File: src/rtl/mx11_sequencer.sv
// mx11_sequencer: MX11 fetch/decode sequencer feeding the SEU.
// Ports: start/halted/illegal, imem req/ack bus, flags in, SEU bundle, imm load strobe.
module mx11_sequencer #(
  parameter int                  PC_WIDTH = 8,
  parameter logic [PC_WIDTH-1:0] RESET_PC = '0,
  parameter int                  ZERO_BIT = 1
) (
  input  logic                clk,
  input  logic                rst_n,
  input  logic                start,
  output logic                halted,
  output logic                illegal,
  output logic                imem_req,
  output logic [PC_WIDTH-1:0] imem_addr,
  input  logic                imem_ack,
  input  logic [15:0]         imem_rdata,
  input  logic [7:0]          flags,
  output logic [3:0]          opcode,
  output logic [3:0]          src_a,
  output logic [3:0]          src_b,
  output logic [3:0]          dst_f,
  output logic                fetch,
  output logic                cs_n,
  output logic                imm_valid,
  output logic [3:0]          imm_dst,
  output logic [7:0]          imm_data
);

  typedef enum logic [2:0] {
    S_IDLE,
    S_FETCH,
    S_DECODE,
    S_EXEC,
    S_FETCH_OP,
    S_HALT
  } state_t;

  state_t state;
  state_t state_nx;

  logic [PC_WIDTH-1:0] pc;
  logic [15:0]         ir;

  logic [3:0] ir_sub;
  logic       is_alu;
  logic       sys_halt;
  logic       sys_op;
  logic       sys_ill;
  logic       sub_ldi;
  logic       sub_jmp;
  logic       unused_flags;

  assign ir_sub   = ir[7:4];
  assign is_alu   = (ir[15:12] != 4'd0);
  // System decode is gated by !is_alu so the
  // DECODE selector stays one-hot.
  assign sys_halt = !is_alu && (ir_sub == 4'd1);
  assign sys_op   = !is_alu && (ir_sub >= 4'd2)
                    && (ir_sub <= 4'd4);
  assign sys_ill  = !is_alu && (ir_sub >= 4'd5);
  assign sub_ldi  = (ir_sub == 4'd2);
  assign sub_jmp  = (ir_sub == 4'd3);

  assign unused_flags = ^flags;

  // State register
  always_ff @(posedge clk or negedge rst_n) begin
    if (!rst_n) begin
      state <= S_IDLE;
    end else begin
      state <= state_nx;
    end
  end

  // Next-state logic
  always_comb begin
    state_nx = state;
    unique case (state)
      S_IDLE, S_HALT: begin
        if (start) state_nx = S_FETCH;
      end
      S_FETCH: begin
        if (imem_ack) state_nx = S_DECODE;
      end
      S_DECODE: begin
        unique case (1'b1)
          is_alu:   state_nx = S_EXEC;
          sys_halt: state_nx = S_HALT;
          sys_op:   state_nx = S_FETCH_OP;
          default:  state_nx = S_FETCH;
        endcase
      end
      S_EXEC: begin
        state_nx = S_FETCH;
      end
      S_FETCH_OP: begin
        if (imem_ack) state_nx = S_FETCH;
      end
      default: begin
        state_nx = S_IDLE;
      end
    endcase
  end

  // Output logic
  always_comb begin
    halted    = (state == S_IDLE)
             || (state == S_HALT);
    imem_req  = (state == S_FETCH)
             || (state == S_FETCH_OP);
    fetch     = imem_req;
    cs_n      = (state != S_EXEC);
    illegal   = (state == S_DECODE) && sys_ill;
    imem_addr = pc;
  end

  // PC, IR, SEU bundle and immediate port.
  // SEU fields are loaded while leaving DECODE
  // so they are valid in EXEC and hold after.
  always_ff @(posedge clk or negedge rst_n) begin
    if (!rst_n) begin
      pc        <= RESET_PC;
      ir        <= '0;
      opcode    <= '0;
      dst_f     <= '0;
      src_a     <= '0;
      src_b     <= '0;
      imm_valid <= 1'b0;
      imm_dst   <= '0;
      imm_data  <= '0;
    end else begin
      imm_valid <= 1'b0;
      if (state == S_FETCH && imem_ack) begin
        ir <= imem_rdata;
        pc <= pc + 1'b1;
      end
      if (state == S_DECODE && is_alu) begin
        opcode <= ir[15:12];
        dst_f  <= ir[11:8];
        src_a  <= ir[7:4];
        src_b  <= ir[3:0];
      end
      if (state == S_FETCH_OP && imem_ack) begin
        unique case (1'b1)
          sub_ldi: begin
            imm_valid <= 1'b1;
            imm_dst   <= ir[11:8];
            imm_data  <= imem_rdata[7:0];
            pc        <= pc + 1'b1;
          end
          sub_jmp: begin
            pc <= imem_rdata[PC_WIDTH-1:0];
          end
          default: begin
            if (flags[ZERO_BIT]) begin
              pc <= imem_rdata[PC_WIDTH-1:0];
            end else begin
              pc <= pc + 1'b1;
            end
          end
        endcase
      end
    end
  end

endmodule
File: config.mk
export PLATFORM = asap7
export DESIGN_NAME = mx11_sequencer
export DESIGN_NICKNAME = d
export VERILOG_FILES = /design/src/rtl/mx11_sequencer.sv
export SDC_FILE = /design/constraint.sdc
export NUM_CORES = 1
export LEC_CHECK = 0
export BUFFER_PORTS_ARGS = -buffer_cell BUFx4_ASAP7_75t_R
export CORE_MARGIN = 1
export CORE_UTILIZATION = 55
export CORNER = BC
export CTS_CLUSTER_DIAMETER = 8
export CTS_CLUSTER_SIZE = 12
export DETAILED_ROUTE_END_ITERATION = 8
export PLACE_DENSITY = 0.81
export SYNTH_ARGS = -nofsm -noshare
export SYNTH_HDL_FRONTEND = slang
export SYNTH_SLANG_ARGS = --single-unit
File: constraint.sdc
# times in ps, capacitances in fF
create_clock -name clk -period 240 [get_ports clk]
set_input_delay 48 -clock clk [delete_from_list [all_inputs] [get_ports clk]]
set_output_delay 48 -clock clk [all_outputs]
set_load 1 [all_outputs]
==> impl_metrics.tcl, run 1 <==
set metrics [dict create \
    status "finished clean" \
    ioPinCount 70 \
    async_reset_ff_frac 1.000 \
    dr.pass1.iters 4 \
    area_growth_syn_to_layout_pct 23.56 \
    synth_cell_types 33 \
    leakage_nw 27.86 \
    finalWorstSetupSlack_ps 6.413 \
    post-dp-hpwl_um 545.7 \
    net-switching-power_uw 532.0 \
    clkSlewWorstSetupHoldPaths_ps 36 \
    switching_share 0.3505 \
    dp_slack_ps 28.45 \
    dieArea_um2 113.8 \
    reg2reg_from "state[2]" \
    r2r_setup_slack_ps 22 \
    synth-simple-area-share 0.2187 \
    avgSynthCellArea_um2 0.1450 \
    crit_fanout 4 \
    antenna_cells 0 \
    port_buffers 62 \
    cts.path.max_buffers 2 \
    p_clk_frac 0.094 \
    setup_viol 0 \
    synth.cell_area_um2 41.33 \
    intPower_uw 986.0 \
    multiInputGateArea_um2 16.15 \
    synth_xor_area_frac 0.007760 \
    grt_pass1_wl_mm 1.209 \
    hold_slack_ps 13.48 \
    ctsHtreeMaxLevel 2 \
    dpl_cell_area_um2 50.37 \
    dr_total_vias 2868 \
    end_kind "output port" \
    grt_overflow 0 \
    synth-compound-area-share 0.1640 \
    core_um2 72.32 \
    power_frac_comb 0.500 \
    layout_min_cycle_time_ps 233.6 \
    grt_max_degree 57 \
    clk_latency_ps 44 \
    drv_cap 0 \
    drive_gt1_frac 0.3442 \
    finClkSkew_ps 4.935 \
    wl_per_cell_um 1.609 \
    final-seq-area_um2 21.23 \
    tns_ps 0 \
    setup.worst_path.class "reg -> out" \
    worst_slew_pin_slew_ps 111.8 \
    cp_data_required_time_ps 192 \
    cts_tree "done" \
    cts_buffers 5 \
    ys_warn_count 1 \
    rr_worst_depth 6 \
    fp.dieW_um 10.67 \
    initial_core_util 0.5716 \
    hold_viol_final 0 \
    synth_comb_area_leader "simple AND/OR/NAND/NOR gates" \
    drc 0 \
    r2r_end "imem_addr[7]" \
    grt_usage 0.08231 \
    yosys_register_bits 56 \
    fin_util 0.7063 \
    worstHoldPathType "in -> async" \
    grt_pass1_vias 2636 \
    fillers 379 \
    postRouteAntennaNets 0 \
    power_density_nw_per_um2 29720 \
    ir_worst_vdd_v 0.007416 \
    startpoint_type "register" \
    relSlewSlack 0.6506 \
    root_buffer "BUFx2" \
    synthAdderAreaFrac 0 \
    final-max-slew-violation-count 0 \
    wirelength_um 740 \
    dieHeight_um 10.67 \
    period_share 0.9733 \
    rsz0062_at_grt "no" \
    cp.arrival_ps 186 \
    rows 31 \
    drt-initial-drc-count 36 \
    netlist_instances 285 \
    gp_congestion 0.5135 \
    seq_area_frac_synth 0.5136 \
    layout.nets 426 \
    p_seq_frac 0.406 \
    synth_ff_type "DFFASRHQNx1" \
    finalInstanceArea_um2 51.07 \
    viasPerCell 6.235 \
    cts.sinks 56 \
    max_freq_mhz 4281 \
]
==> logic make-up (layout without fill, tap and decap cells) <==
kind of cell | count (synthesis) | in the layout
compound gates | 66 | 66
xor+xnor | 2 | 2
buf+inv | 63 | 121
flops | 56 | 56
other cells | 1 | 56
simple gates | 97 | 97
==> critical path, stage by stage (launching register included) <==
cell and delay, ps:
DFFASRHQNx1 57, AND2x2 24, AND2x2 16, OA211x2 26
BUFx4 19
==> routing by layer <==
metal | routed length (um) | track usage | vias to the layer above | part of all wire
M5 | 28 | 0.02251 | 0 | 0.038
M1 | - | - | 1090 | -
M6 | 0 | 0 | 0 | 0
M2 | 259 | 0.1765 | 1561 | 0.35
M7 | 0 | 0 | - | 0
M4 | 86 | 0.03137 | 33 | 0.12
M3 | 366 | 0.1725 | 184 | 0.49
==> placed cells by master (no fill, tap or decap) <==
cell,instances
AOI211x1,1
NOR2x2,2
OR4x1,2
AND4x2,1
INVx2,1
BUFx2,5
OR3x2,7
NAND3x1,1
OAI21x1,2
OA21x2,26
OR2x2,3
OA211x2,5
INVx3,3
BUFx4,62
DFFASRHQNx1,56
TIEHIx1,56
AND5x1,1
AO21x1,27
NOR2x1,24
AO221x1,2
AND2x2,13
AND3x1,2
OR3x4,1
INVx1,45
OR3x1,13
NAND2x1,18
AO22x1,2
OR5x1,1
BUFx3,4
XNOR2x2,2
OA31x2,1
BUFx6f,1
AND4x1,8
==> cells in the mapped netlist, types with 2 or more instances <==
| cell type | number | area share |
|---|---|---|
| OR4x1 | 2 | 0.0049 |
| OA21x2 | 26 | 0.064 |
| INVx1 | 45 | 0.048 |
| AND2x2 | 13 | 0.028 |
| OR3x2 | 7 | 0.017 |
| AO22x1 | 2 | 0.0063 |
| NOR2x2 | 2 | 0.0071 |
| OR3x1 | 13 | 0.028 |
| NAND2x1 | 18 | 0.038 |
| OA211x2 | 5 | 0.014 |
| BUFx6f | 5 | 0.018 |
| DFFASRHQNx1 | 56 | 0.51 |
| AO21x1 | 27 | 0.057 |
| AND3x1 | 2 | 0.0042 |
| OAI21x1 | 2 | 0.0056 |
| OR2x2 | 3 | 0.0063 |
| BUFx2 | 7 | 0.012 |
| BUFx4f | 2 | 0.0056 |
| NOR2x1 | 24 | 0.051 |
| AND4x1 | 9 | 0.022 |
| XNOR2x2 | 2 | 0.0078 |
| AO221x1 | 2 | 0.0071 |
==> worst max-delay path by stage <==
stage | from | end | slack, ps
6_report | state[2] | illegal | 6
5_1_grt | state[2] | illegal | 1
4_1_cts | ir[15] | illegal | 1
3_5_place_dp | state[2] | imem_addr[7] | 28
3_3_place_gp | state[2] | imem_addr[7] | 29
2_1_floorplan | state[2] | imm_dst[0] | 44
==> layout make-up <==
type                    count  share of cell area
clock buffers               5            0.007137
tie cells                  56             0.04796
flip-flops and latches     56              0.4156
well taps                  62             0.03540
inverters                  47             0.04111
multi-input cells         165              0.3163
clock inverters             2            0.002855
repair buffers             67              0.1336
==> stage by stage <==
stage,total power [mW],instances
5_1_grt,1.571,460
4_1_cts,1.523,460
3_5_place_dp,1.377,451
2_1_floorplan,1.180,340
6_report,1.518,460
3_3_place_gp,1.366,451
==> what timing repair did <==
action | in CTS | in global routing
hold buffers | 0 | 0
gates resized for setup | 0 | 1
setup buffers | 2 | 0
endpoints found under the setup margin | 1 | 1
==> power by group through the flow <==
stage	clock [mW]	sequential [mW]	combinational, mW
after global placement	0	0.638	0.729
after CTS	0.145	0.617	0.762
after global routing	0.152	0.624	0.796
after floorplan	0	0.615	0.565
after detailed placement	0	0.640	0.737
final	0.143	0.616	0.759
==> registers in the layout, indices dropped and copies added (netlist names) <==
register	cells
dst_f	4
imem_addr	8
imm_data	8
imm_dst	4
imm_valid	1
ir	16
opcode	4
src_a	4
src_b	4
state	3
Power figures use the tool's default switching activity.
==> run 2: changes to the inputs <==
Clock period 240 ps to 231 ps, I/O delays scaled along.
==> run 2 against run 1 <==
  * Hold slack got worse by 7.1 ps
  * Core utilization is 0.91 points higher
  * Sequential share of layout area decreased by 0.53 points
  * Die area stayed put
  * Combinational power is 5.5% higher
  * Global-route usage increased by 0.084 points
  * Setup slack worse by 1.6 ps
  * Cell count rose by 1.3%
  * Highest routed layer unchanged
==> impl_metrics.tcl, run 2 (synthesis gave the netlist of run 1 again) <==
set metrics [dict create \
    antenna_cells 0 \
    crit_chain "AND2x2 > AND2x2 > OA211x2 > BUFx6f" \
    ioPinCount 70 \
    reg2reg_from "state[2]" \
    final_common_cell "BUFx4" \
    status "finished clean" \
    layoutNonFillerInstCount 466 \
    root_buffer "BUFx2" \
    r2r_setup_slack_ps 8 \
    finClkSkew_ps 4.859 \
    p_clk_frac 0.101 \
    drt-initial-drc-count 78 \
    report.power.total_mw 1.605 \
    dpl_cell_area_um2 50.78 \
    cts.sinks 56 \
    area_growth_syn_to_layout_pct 25.15 \
    critPathMostFrequentCell "AND2x2" \
    largest_reg_flops 16 \
    postRouteAntennaNets 0 \
    fin_util 0.7153 \
    ir_worst_vdd_v 0.007610 \
    worst_slew_pin_slew_ps 128.8 \
    cts_hold_buf 0 \
    viasPerCell 6.073 \
    fillers 372 \
    startpoint_type "register" \
    final-max-slew-violation-count 0 \
    drive_gt1_frac 0.3540 \
    dp_cells 455 \
    cts_tree "done" \
    worst_path_largest_cell_delay_ps 57 \
    initial_core_util 0.5716 \
    clk_latency_ps 44 \
    p_seq_frac 0.400 \
    grt_max_degree 57 \
    rsz0062_at_grt "yes" \
    setup_viol 0 \
    clkSlewWorstSetupHoldPaths_ps 38 \
    crit_fanout 4 \
    dp_slack_ps 17.35 \
    hold_slack_ps 6.352 \
    leakage_nw 28.71 \
    hold_viol_final 0 \
    cp.arrival_ps 180 \
    intPower_mw 1.043 \
    grt_overflow 0 \
    finalWorstSetupSlack_ps 4.831 \
    power_density_nw_per_um2 31030 \
    grt_usage 0.08315 \
    crit_buf_inv 1 \
    tns_ps 0 \
    max_freq_mhz 4421 \
    cp_top_family "flip-flops" \
    rows 31 \
    wl_per_cell_um 1.571 \
    drc 0 \
    switching_share 0.3500 \
    dieArea_um2 113.8 \
    cts_buffers 5 \
    post-dp-hpwl_um 543.1 \
    multiInputGateArea_um2 16.15 \
    end_kind "output port" \
    setup.worst_path.class "reg -> out" \
    fp.dieW_um 10.67 \
    relSlewSlack 0.5976 \
    worstHoldPathType "in -> async" \
    wirelength_um 732 \
    cts.path.max_buffers 2 \
    layout_min_cycle_time_ps 226.2 \
    gp_congestion 0.5120 \
    rr_worst_depth 6 \
    port_buffers 62 \
    critical_path.slowest_cell "DFFASRHQNx1" \
    net-switching-power_uw 561.8 \
    cp_data_required_time_ps 185 \
    dr_total_vias 2830 \
    grt_pass1_wl_mm 1.221 \
    ctsHtreeMaxLevel 2 \
    dieHeight_um 10.67 \
    layout.nets 431 \
    mostFrequentLayoutCells "BUFx4, DFFASRHQNx1, TIEHIx1" \
    period_share 0.9791 \
    finalInstanceArea_um2 51.73 \
    core_um2 72.32 \
    power_frac_comb 0.499 \
    final-seq-area_um2 21.23 \
    regMostFlops "ir" \
    dr.pass1.iters 3 \
    r2r_end "imem_addr[5]" \
    drv_cap 0 \
    grt_pass1_vias 2635 \
]
## run 2: worst max-delay path by stage
stage	cells past startpoint	from	slack [ps]	end
final	4	state[2]	5	illegal
after global routing	4	state[2]	-0.5	illegal
after CTS	4	state[2]	0.3	illegal
after detailed placement	6	state[2]	17	imem_addr[5]
after global placement	6	state[2]	19	imem_addr[5]
after floorplan	7	state[2]	35	imm_dst[0]
## run 2: final cells by class
cell class | instances | share of cell area
Clock inverter | 2 | 0.003664
Sequential cell | 56 | 0.4104
Timing Repair Buffer | 72 | 0.1423
Inverter | 47 | 0.04059
Tie cell | 56 | 0.04735
Clock buffer | 6 | 0.008455
Multi-Input combinational cell | 165 | 0.3123
Tap cell | 62 | 0.03495
## run 2: power by group through the flow
stage | logic (mW) | registers (mW) | clock network (mW)
after floorplan | 0.587 | 0.639 | 0
after CTS | 0.805 | 0.642 | 0.163
after detailed placement | 0.784 | 0.658 | 0
after global routing | 0.838 | 0.651 | 0.173
after global placement | 0.776 | 0.657 | 0
final | 0.801 | 0.642 | 0.163
## run 2: repair_timing
item,in CTS,in global routing
endpoints found under the hold margin,0,0
pin swaps,0,2
setup endpoints to repair,4,1
setup buffers,3,0
cloned,0,0
gates resized for setup,1,2
## run 2: layer usage
layer  vias up  GRT usage  wire length [um]
M1        1101          -                 -
M3         168     0.1683               360
M5           0    0.02138                26
M6           0          0                 0
M4          33    0.02921                78
M2        1528     0.1891               267
M7           -          0                 0
